--- src/rtl/pipe_pkg.sv ---
// Shared pipeline package: reset/bubble constants and the IF/ID payload record.
// The IF/ID record layout is reused by the downstream ID/EX register.
package pipe_pkg;

  // Default PC after reset.
  localparam logic [31:0] RESET_PC_DEFAULT = 32'h0000_3000;

  // Bubble encoding: sll $0,$0,0.
  localparam logic [31:0] NOP_INSTR = 32'h0000_0000;

  // Byte increment between sequential instruction words.
  localparam logic [31:0] INSTR_BYTES = 32'd4;

  // IF/ID pipeline payload.
  typedef struct packed {
    logic [31:0] instr;
    logic [31:0] pc_plus4;
    logic        valid;
  } if_id_t;

  // Word-aligns a byte address by clearing bits [1:0].
  function automatic logic [31:0] word_align(input logic [31:0] addr);
    return addr & ~32'h0000_0003;
  endfunction

endpackage

--- src/rtl/fetch_if_id_stage_if.sv ---
// Instruction-memory bus between the fetch stage and the instruction memory.
// master = fetch stage (drives the address), slave = memory (returns the word).
interface fetch_if_id_stage_if;

  logic [31:0] imem_addr;
  logic [31:0] imem_rdata;
  logic        imem_ready;

  modport master (
    output imem_addr,
    input  imem_rdata,
    input  imem_ready
  );

  modport slave (
    input  imem_addr,
    output imem_rdata,
    output imem_ready
  );

endinterface

--- src/rtl/fetch_if_id_stage_pc_reg.sv ---
// Program counter: PC register, next-PC selection and the +4 adder.
// Priority: rst > stall > redirect > memory wait > sequential.
module pc_reg
  import pipe_pkg::*;
#(
  parameter logic [31:0] RESET_PC = RESET_PC_DEFAULT
) (
  input  logic        clk,
  input  logic        rst,
  input  logic        stall,
  input  logic        redirect_valid,
  input  logic [31:0] redirect_pc,
  input  logic        imem_ready,
  output logic [31:0] pc,
  output logic [31:0] pc_plus4
);

  logic [31:0] pc_q;
  logic [31:0] pc_d;

  // Sequential successor; wraps modulo 2^32.
  always_comb begin
    pc_plus4 = pc_q + INSTR_BYTES;
  end

  // Next-PC selection; a redirect wins over a memory wait.
  always_comb begin
    pc_d = pc_q;
    if (stall) begin
      pc_d = pc_q;
    end else if (redirect_valid) begin
      pc_d = word_align(redirect_pc);
    end else if (!imem_ready) begin
      pc_d = pc_q;
    end else begin
      pc_d = pc_plus4;
    end
  end

  // PC register with synchronous reset.
  always_ff @(posedge clk) begin
    if (rst) begin
      pc_q <= word_align(RESET_PC);
    end else begin
      pc_q <= pc_d;
    end
  end

  assign pc = pc_q;

endmodule

--- src/rtl/fetch_if_id_stage.sv ---
// Instruction-fetch stage plus IF/ID pipeline register.
// Optional feature macro: DELAY_SLOT_EN -- when defined, the instruction fetched
// alongside a redirect (the branch delay slot) is kept instead of squashed.
module fetch_if_id_stage #(
  parameter logic [31:0] RESET_PC  = pipe_pkg::RESET_PC_DEFAULT,
  parameter logic [31:0] NOP_INSTR = pipe_pkg::NOP_INSTR
) (
  input  logic                       clk,
  input  logic                       rst,
  fetch_if_id_stage_if.master        imem,
  input  logic                       id_stall,
  input  logic                       redirect_valid,
  input  logic [31:0]                redirect_pc,
  output logic [31:0]                instr_id,
  output logic [31:0]                pc_plus4_id,
  output logic                       valid_id
);

  logic [31:0] pc;
  logic [31:0] pc_plus4;

  pipe_pkg::if_id_t if_id_q;
  pipe_pkg::if_id_t if_id_d;
  pipe_pkg::if_id_t fetched;
  pipe_pkg::if_id_t bubble;

  pc_reg #(
    .RESET_PC (RESET_PC)
  ) u_pc_reg (
    .clk            (clk),
    .rst            (rst),
    .stall          (id_stall),
    .redirect_valid (redirect_valid),
    .redirect_pc    (redirect_pc),
    .imem_ready     (imem.imem_ready),
    .pc             (pc),
    .pc_plus4       (pc_plus4)
  );

  // Fetch address is the current PC, no extra register stage.
  always_comb begin
    imem.imem_addr = pc;
  end

  // Candidate IF/ID payloads: the word just fetched, or a bubble at this PC.
  always_comb begin
    fetched.instr    = imem.imem_rdata;
    fetched.pc_plus4 = pc_plus4;
    fetched.valid    = 1'b1;
    bubble.instr     = NOP_INSTR;
    bubble.pc_plus4  = pc_plus4;
    bubble.valid     = 1'b0;
  end

  // IF/ID next-state selection in the same priority order as the PC.
  always_comb begin
    if_id_d = if_id_q;
    if (id_stall) begin
      if_id_d = if_id_q;
    end else if (redirect_valid) begin
`ifdef DELAY_SLOT_EN
      // Delay slot executes: keep it when the memory delivered it.
      if_id_d = imem.imem_ready ? fetched : bubble;
`else
      // Squash the sequential successor of the branch/jump.
      if_id_d = bubble;
`endif
    end else if (!imem.imem_ready) begin
      if_id_d = bubble;
    end else begin
      if_id_d = fetched;
    end
  end

  // IF/ID register with synchronous reset.
  always_ff @(posedge clk) begin
    if (rst) begin
      if_id_q.instr    <= NOP_INSTR;
      if_id_q.pc_plus4 <= 32'h0000_0000;
      if_id_q.valid    <= 1'b0;
    end else begin
      if_id_q <= if_id_d;
    end
  end

  assign instr_id    = if_id_q.instr;
  assign pc_plus4_id = if_id_q.pc_plus4;
  assign valid_id    = if_id_q.valid;

endmodule

--- src/flat_wrapper.sv ---
// flat-port wrapper written by rule: the top's interface ports become plain ports
module fetch_if_id_stage_flat 
#(
  parameter logic [31:0] RESET_PC  = pipe_pkg::RESET_PC_DEFAULT,
  parameter logic [31:0] NOP_INSTR = pipe_pkg::NOP_INSTR
)
  (clk, rst, id_stall, redirect_valid, redirect_pc, instr_id, pc_plus4_id, valid_id, imem_imem_addr, imem_imem_rdata, imem_imem_ready);
  fetch_if_id_stage_if imem_i ();
  input  logic clk;
  input  logic rst;
  input  logic id_stall;
  input  logic redirect_valid;
  input  logic [31:0] redirect_pc;
  output logic [31:0] instr_id;
  output logic [31:0] pc_plus4_id;
  output logic valid_id;
  output wire logic [$bits(imem_i.imem_addr)-1:0] imem_imem_addr;
  input wire logic [$bits(imem_i.imem_rdata)-1:0] imem_imem_rdata;
  input wire logic [$bits(imem_i.imem_ready)-1:0] imem_imem_ready;
  assign imem_imem_addr = imem_i.imem_addr;
  assign imem_i.imem_rdata = imem_imem_rdata;
  assign imem_i.imem_ready = imem_imem_ready;
  fetch_if_id_stage #(.RESET_PC(RESET_PC), .NOP_INSTR(NOP_INSTR)) u_core (.clk(clk), .rst(rst), .imem(imem_i), .id_stall(id_stall), .redirect_valid(redirect_valid), .redirect_pc(redirect_pc), .instr_id(instr_id), .pc_plus4_id(pc_plus4_id), .valid_id(valid_id));
endmodule
--- config.mk ---
export PLATFORM = ihp-sg13g2
export DESIGN_NAME = fetch_if_id_stage_flat
export DESIGN_NICKNAME = d
export VERILOG_FILES = /design/src/rtl/pipe_pkg.sv /design/src/rtl/fetch_if_id_stage_if.sv /design/src/rtl/fetch_if_id_stage_pc_reg.sv /design/src/rtl/fetch_if_id_stage.sv /design/src/flat_wrapper.sv
export SDC_FILE = /design/constraint.sdc
export NUM_CORES = 1
export LEC_CHECK = 0
export ABC_CLOCK_PERIOD_IN_PS = 1400
export BUFFER_PORTS_ARGS = -buffer_cell sg13g2_buf_4
export CORE_ASPECT_RATIO = 1.25
export CORE_MARGIN = 22
export CORE_UTILIZATION = 28
export DETAILED_ROUTE_END_ITERATION = 10
export PLACE_DENSITY = 0.56
export SLEW_MARGIN = 10
export SYNTH_ARGS = -nofsm -noshare
export SYNTH_HDL_FRONTEND = slang
export SYNTH_SLANG_ARGS = --single-unit
--- constraint.sdc ---
create_clock -name clk -period 1.4 [get_ports clk]
set_input_delay 0.14 -clock clk [delete_from_list [all_inputs] [get_ports clk]]
set_output_delay 0.14 -clock clk [all_outputs]
set_load 0.01 [all_outputs]
==> impl_metrics.env, run 1 <==
export IMPL_run_status="finished with violations"
export IMPL_violations="fanout limit"
export IMPL_synth_main_ff_cell="sg13g2_dfrbpq_1"
export IMPL_htreeDepth=4
export IMPL_hold_path_class="input pin to flip-flop"
export IMPL_worstPathBufferInverterCount=2
export IMPL_critical_path_depth=7
export IMPL_worstSetupPathType="flip-flop to flip-flop"
export IMPL_reg2reg_from="u_core.u_pc_reg.pc[8]"
export IMPL_layout_drive_gt1_share_pct=22.2
export IMPL_critPathCapture="u_core.pc_plus4_id[25]"
export IMPL_tns_ns=0
export IMPL_floorplan_initialDensity_pct=28.5
export IMPL_timing_critical_path_cells="nand4_1, buf_2, nor3_2, buf_8, nand4_1, xor2_1, a21oi_1"
export IMPL_dr_first_iter_drc_count=197
export IMPL_floorplan_die_height_um=247
export IMPL_clock_sinks=93
export IMPL_final_nets=981
export IMPL_core_rowCount=53
export IMPL_combPwrFrac_pct=9.8
export IMPL_design_power_total_w=0.00700
export IMPL_critical_path_reg2reg_endpoint="u_core.pc_plus4_id[25]"
export IMPL_setup_violations_final=0
export IMPL_clkTransAtPathRegs_ns=0.03
export IMPL_route_final_wire_length_um=24800
export IMPL_post_dp_cell_area_um2=12400
export IMPL_max_fanout_violation_count=1
export IMPL_fmaxAchievable_ghz=0.762
export IMPL_buffer_ports_inserted=159
export IMPL_cp_startpoint="u_core.u_pc_reg.pc[8]"
export IMPL_grt_first_pass_wirelength_um=37300
export IMPL_detail_route_first_pass_iterations=4
export IMPL_final_max_slew_viol_count=0
export IMPL_power_frac_seq_pct=54.0
export IMPL_critical_path_top_delay_family="simple AND/OR/NAND/NOR gates"
export IMPL_end_kind="flip-flop"
export IMPL_final_cell_mix="162 x sg13g2_buf_4, 93 x sg13g2_tiehi, 92 x sg13g2_dfrbpq_1, 83 x sg13g2_buf_1, 67 x sg13g2_nor2_1"
export IMPL_switching_share_pct=17.3
export IMPL_max_slew_margin_pct=87.5
export IMPL_netlist_area_um2=9250
export IMPL_clk_root_buffer_cell="sg13g2_buf_8"
export IMPL_grtUsageTotal_pct=6.61
export IMPL_detail_route_drc_violations=0
export IMPL_cts_inserted_buffers=17
export IMPL_power_density_nw_per_um2=516
export IMPL_clock_tree_from_tritoncts="done"
export IMPL_core_um2=32500
export IMPL_worstPathMaxFanout=8
export IMPL_post_drt_via_cell_ratio=5.36
export IMPL_detailroute_via_count=4897
export IMPL_switching_power_w=0.00121
export IMPL_slowest_delay_ns=0.23
export IMPL_pwr_share_clk_pct=36.2
export IMPL_grt_setup_unrepaired="no"
export IMPL_yosys_warnings=1
export IMPL_timing_worst_slew_pin_value_ns=0.314
export IMPL_regToRegSetupSlack_ns=0.09
export IMPL_synth_seq_area_share_pct=49.2
export IMPL_floorplan_die_width_um=207
export IMPL_max_cap_viols=0
export IMPL_grt_antenna_before_repair=0
export IMPL_flip_flop_and_latch_count_after_synthesis=93
export IMPL_netlist_cell_type_count=34
export IMPL_worst_endpoint_arrival_ns=1.49
export IMPL_cellInternalPower_w=0.00579
export IMPL_crit_slowest_cell="sg13g2_dfrbpq_1"
export IMPL_min_period_over_period_pct=93.7
export IMPL_vdd_ir_drop_max_v=0.0106
export IMPL_clock_latency_ns=0.30
export IMPL_routability_cong=0.534
export IMPL_startpoint_type="flip-flop"
export IMPL_drt_wirelength_per_cell_um=27.2
export IMPL_final_worst_path_period_need_ns=1.31
export IMPL_timing_hold_violations_final=0
export IMPL_drt_antenna_violating_nets=0
export IMPL_ff2ff_path_depth=7
export IMPL_top_level_ports=166
export IMPL_n_antenna_cell=0
export IMPL_cpMostUsedCell="sg13g2_nand4_1"
export IMPL_pin_count_of_the_biggest_net_entering_global_routing=17
export IMPL_die_area_um2=51100
export IMPL_timing_hold_ws_ns=0.0265
export IMPL_place_hpwl_um=20400
export IMPL_largest_register_ffs=32
export IMPL_syn_inst=580
export IMPL_final_util_pct=41.7
export IMPL_worst_clock_skew_ns=0.00750
export IMPL_layout_cells_most_common="sg13g2_buf_4"
export IMPL_first_global_vias=5251
export IMPL_synthToLayoutAreaGrowth_pct=46.5
export IMPL_max_clock_path_buffers=2
export IMPL_syn_avg_cell_area_um2=16.0
export IMPL_finalInstanceArea_um2=13600
export IMPL_crit_required_ns=1.58
export IMPL_overflow=0
export IMPL_p_leak_nw=1270
export IMPL_nWellTaps=0
[cell type report]
class	instances	area, um^2
Multi-Input combinational cell	405	3990
Inverter	17	92.5
Fill cell	2055	18900
Timing Repair Buffer	281	3450
Clock buffer	17	749
Tie cell	97	704
Clock inverter	3	16.3
Sequential cell	93	4560
[logic make-up after synthesis]
group	Yosys count	share of synthesized area [%]
simple gates	215	20.4
compound gates	154	16.8
buf+inv	80	7.49
mux	8	1.57
flops	93	49.2
other cells	2	0.157
xor+xnor	28	4.39
[stage by stage]
| stage | setup WS, ns | cells |
|---|---|---|
| CTS | 0.0514 | 906 |
| detailed placement | 0.0599 | 868 |
| finish | 0.0884 | 913 |
| floorplan | 0.0996 | 675 |
| global route | 0.00549 | 913 |
| global placement | 0.0893 | 868 |
[metal layers]
layer / wire length, um / global-route usage, % / share of wire, % / vias up
Metal4: 467 / 0.137 / 1.9 / 0
Metal1: - / - / - / 2678
Metal5: 0 / 0 / 0 / -
Metal2: 13200 / 16.1 / 53 / 2154
Metal3: 11100 / 10.7 / 45 / 65
[power by group through the flow]
| stage | logic (W) | clock network, W | registers [W] |
|---|---|---|---|
| floorplan | 0.000296 | 0 | 0.00382 |
| CTS | 0.000693 | 0.00260 | 0.00378 |
| finish | 0.000689 | 0.00253 | 0.00378 |
| detailed placement | 0.000658 | 0 | 0.00381 |
| global route | 0.000766 | 0.00271 | 0.00379 |
| global placement | 0.000658 | 0 | 0.00381 |
[worst min-delay path by stage]
stage / startpoint / to / slack (ns) / cells past startpoint
after floorplan: redirect_pc[2] / u_core.u_pc_reg.pc[2] / 0.26 / 2
after global placement: u_core.pc_plus4_id[10] / u_core.pc_plus4_id[10] / 0.29 / 2
after detailed placement: u_core.pc_plus4_id[19] / u_core.pc_plus4_id[19] / 0.29 / 2
after CTS: imem_imem_rdata[0] / u_core.instr_id[0] / 0.0006 / 3
after global routing: redirect_pc[2] / u_core.u_pc_reg.pc[2] / 0.002 / 3
final: redirect_pc[2] / u_core.u_pc_reg.pc[2] / 0.03 / 3
[cells in the mapped netlist, types with 2 or more instances]
cell type        count  area share (%)
sg13g2_or4_1         2            0.31
sg13g2_xnor2_1      11             1.7
sg13g2_buf_1        45             3.5
sg13g2_nand2_1      46             3.6
sg13g2_o21ai_1      42             4.1
sg13g2_nand2b_1     11             1.1
sg13g2_a21oi_1      51             5.0
sg13g2_nor2b_1       3            0.29
sg13g2_a221oi_1      9             1.4
sg13g2_inv_1        17             1.0
sg13g2_xor2_1       17             2.7
sg13g2_nand3b_1      4            0.55
sg13g2_nor2_1       67             5.3
sg13g2_buf_4         7             1.1
sg13g2_nor4_2        2            0.47
sg13g2_nor3_1       14             1.4
sg13g2_dfrbpq_1     93              49
sg13g2_nor4_1        7            0.82
sg13g2_a22oi_1      45             5.3
sg13g2_a21o_1        7            0.96
sg13g2_buf_2         6            0.59
sg13g2_nand3_1      23             2.3
sg13g2_buf_8         5             1.3
sg13g2_and2_1        8            0.78
sg13g2_mux2_1        8             1.6
sg13g2_nand4_1      15             1.8
sg13g2_nor3_2        2            0.35
sg13g2_and3_1        7            0.96
[timing repair]
item,CTS,global route
endpoints found under the hold margin,18,1
setup endpoints to repair,0,17
gates resized for setup,0,3
setup buffers,0,6
hold buffers,18,1
[worst reg2reg max path, stage delays in order (launching register included)]
cell	delay, ns
sg13g2_dfrbpq_1	0.23
sg13g2_nand4_1	0.11
sg13g2_buf_2	0.12
sg13g2_nor3_2	0.17
sg13g2_buf_8	0.13
sg13g2_nand4_1	0.19
sg13g2_xor2_1	0.15
sg13g2_a21oi_1	0.08
Power figures use the tool's default switching activity.
==> run 2: changes to the inputs <==
--- a/config.mk
+++ b/config.mk
@@ -10,3 +10,3 @@
 export CORE_ASPECT_RATIO = 1.25
-export CORE_MARGIN = 22
+export CORE_MARGIN = 24
 export CORE_UTILIZATION = 28
--- a/constraint.sdc
+++ b/constraint.sdc
@@ -3,2 +3,2 @@
 set_output_delay 0.14 -clock clk [all_outputs]
-set_load 0.01 [all_outputs]
+set_load 0.05 [all_outputs]
==> run 2 against run 1 <==
Effect of this change: the run still ends with fanout limit unresolved; sequential share of layout area rose by 0.22 points; die area rose by 3.6%; combinational power rose by 22%; non-clock buffer count fell by 9; clock-buffer cell count rose by 11; final cell count rose by 0.22%; clock skew barely moved; largest power group unchanged; highest routed layer unchanged.
==> impl_metrics.env, run 2 (same netlist as run 1, synthesis figures left out) <==
export IMPL_grt_first_pass_wirelength_um=38000
export IMPL_final_util_pct=41.6
export IMPL_die_area_um2=52900
export IMPL_clock_latency_ns=0.31
export IMPL_dr_first_iter_drc_count=233
export IMPL_crit_required_ns=1.59
export IMPL_layout_cells_most_common="sg13g2_buf_4"
export IMPL_end_kind="flip-flop"
export IMPL_final_cell_mix="163 x sg13g2_buf_4, 102 x sg13g2_buf_1, 93 x sg13g2_tiehi, 84 x sg13g2_dfrbpq_1, 67 x sg13g2_nor2_1"
export IMPL_timing_critical_path_cells="nand4_1, buf_1, nor4_1, nand4_1, a221oi_1, a21oi_1"
export IMPL_core_rowCount=53
export IMPL_htreeDepth=4
export IMPL_nWellTaps=0
export IMPL_timing_hold_violations_final=0
export IMPL_cpMostUsedCell="sg13g2_nand4_1"
export IMPL_detail_route_drc_violations=0
export IMPL_clk_root_buffer_cell="sg13g2_buf_8"
export IMPL_max_clock_path_buffers=2
export IMPL_min_period_over_period_pct=94.4
export IMPL_floorplan_die_height_um=251
export IMPL_max_fanout_violation_count=1
export IMPL_grtUsageTotal_pct=6.52
export IMPL_clock_sinks=93
export IMPL_area_taken_by_flip_flops_and_latches_um2=4570
export IMPL_worstPathMaxFanout=3
export IMPL_first_global_vias=5214
export IMPL_place_hpwl_um=20900
export IMPL_synthToLayoutAreaGrowth_pct=46.0
export IMPL_clock_tree_from_tritoncts="done"
export IMPL_layout_drive_gt1_share_pct=23.0
export IMPL_largest_register_ffs=32
export IMPL_top_level_ports=166
export IMPL_startpoint_type="flip-flop"
export IMPL_crit_slowest_cell="sg13g2_nand4_1"
export IMPL_hold_path_class="input pin to flip-flop"
export IMPL_overflow=0
export IMPL_run_status="finished with violations"
export IMPL_timing_hold_worst_path_depth=3
export IMPL_vdd_ir_drop_max_v=0.0155
export IMPL_drt_antenna_violating_nets=0
export IMPL_final_max_slew_viol_count=0
export IMPL_setup_violations_final=0
export IMPL_cts_inserted_buffers=17
export IMPL_drt_wirelength_per_cell_um=27.9
export IMPL_n_antenna_cell=0
export IMPL_route_final_wire_length_um=25500
export IMPL_violations="fanout limit"
export IMPL_multiInputGateArea_um2=4020
export IMPL_clkTransAtPathRegs_ns=0.03
export IMPL_timing_hold_ws_ns=0.0265
export IMPL_worstSetupPathType="flip-flop to flip-flop"
export IMPL_max_cap_viols=0
export IMPL_dp_cells=871
export IMPL_final_nets=972
export IMPL_p_leak_nw=1260
export IMPL_floorplan_die_width_um=211
export IMPL_grt_setup_unrepaired="no"
export IMPL_grt_antenna_before_repair=0
export IMPL_slowest_delay_ns=0.23
export IMPL_final_worst_path_period_need_ns=1.32
export IMPL_buffer_ports_inserted=159
export IMPL_layout_filler_cells=2100
export IMPL_worst_clock_skew_ns=0.00713
export IMPL_post_drt_via_cell_ratio=5.40
export IMPL_core_um2=32500
export IMPL_timing_worst_slew_pin_value_ns=0.345
export IMPL_layout_cells_non_filler=915
export IMPL_worst_endpoint_arrival_ns=1.51
export IMPL_routability_cong=0.532
export IMPL_pin_count_of_the_biggest_net_entering_global_routing=17
export IMPL_fmaxAchievable_ghz=0.757
export IMPL_ff2ff_path_depth=6
export IMPL_detail_route_first_pass_iterations=4
export IMPL_floorplan_initialDensity_pct=28.5
export IMPL_tns_ns=0
export IMPL_max_slew_margin_pct=86.2
export IMPL_detailroute_via_count=4943
export IMPL_power_density_nw_per_um2=541
-- run 2: cell count changes in the layout (fill, tap and decap cells not counted) --
cell                  delta
sg13g2_buf_1            +19
sg13g2_buf_8             +1
sg13g2_nor3_2            +1
sg13g2_dfrbpq_1          -8
sg13g2_buf_4             +1
sg13g2_buf_2             -6
sg13g2_dfrbpq_2          +8
sg13g2_dlygate4sd3_1    -13
sg13g2_nor4_1            -2
sg13g2_nor3_1            -1
sg13g2_nor4_2            +2
-- run 2: path summary, 6_finish.rpt --
check | start | end | slack [ns]
hold / removal | imem_imem_rdata[16] | u_core.instr_id[16] | 0.03
setup reg to reg | u_core.u_pc_reg.pc[14] | u_core.u_pc_reg.pc[23] | 0.08
setup / recovery | u_core.u_pc_reg.pc[14] | u_core.u_pc_reg.pc[23] | 0.08
hold reg to reg | u_core.pc_plus4_id[11] | u_core.pc_plus4_id[11] | 0.30
-- run 2: power breakdown --
group	switching, W	internal, W
clock	0.000878	0.00181
sequential	0.0000494	0.00373
combinational	0.000510	0.000334
total	0.00144	0.00587
-- run 2: final cells by class --
type / count / share of cell area [%]
repair buffers: 272 / 24.3
clock buffers: 28 / 6.14
tie cells: 97 / 5.21
clock inverters: 3 / 0.121
inverters: 17 / 0.685
flip-flops and latches: 93 / 33.8
multi-input cells: 405 / 29.7
-- run 2: through the flow --
step	area (um^2)	power, W	worst slack, ns
after floorplan	9960	0.00429	0.0113
after global placement	12500	0.00465	0.0540
after detailed placement	12500	0.00465	0.0272
after CTS	13300	0.00739	0.00472
after global routing	13500	0.00758	0.00257
final	13500	0.00731	0.0791
-- run 2: routing by layer --
metal   wire length, um  global-route usage (%)  share of wire [%]
Metal5                0                       0                  0
Metal4              454                  0.0672                1.8
Metal3            11600                    10.6                 45
Metal2            13500                    16.1                 53
-- run 2: worst max-delay path: cells and delay by family (launching register included) --
| family | cells | cell delay (ns) |
|---|---|---|
| AND/OR/NAND/NOR | 3 | 0.61 |
| AO/OA/AOI/OAI | 2 | 0.27 |
| flip-flops | 1 | 0.18 |
| buffers and inverters | 1 | 0.14 |
-- run 2: timing repair --
action,CTS,global route
setup endpoints to repair,0,24
resized for setup,0,3
setup buffers,0,7
hold buffers,2,4
endpoints found under the hold margin,2,4
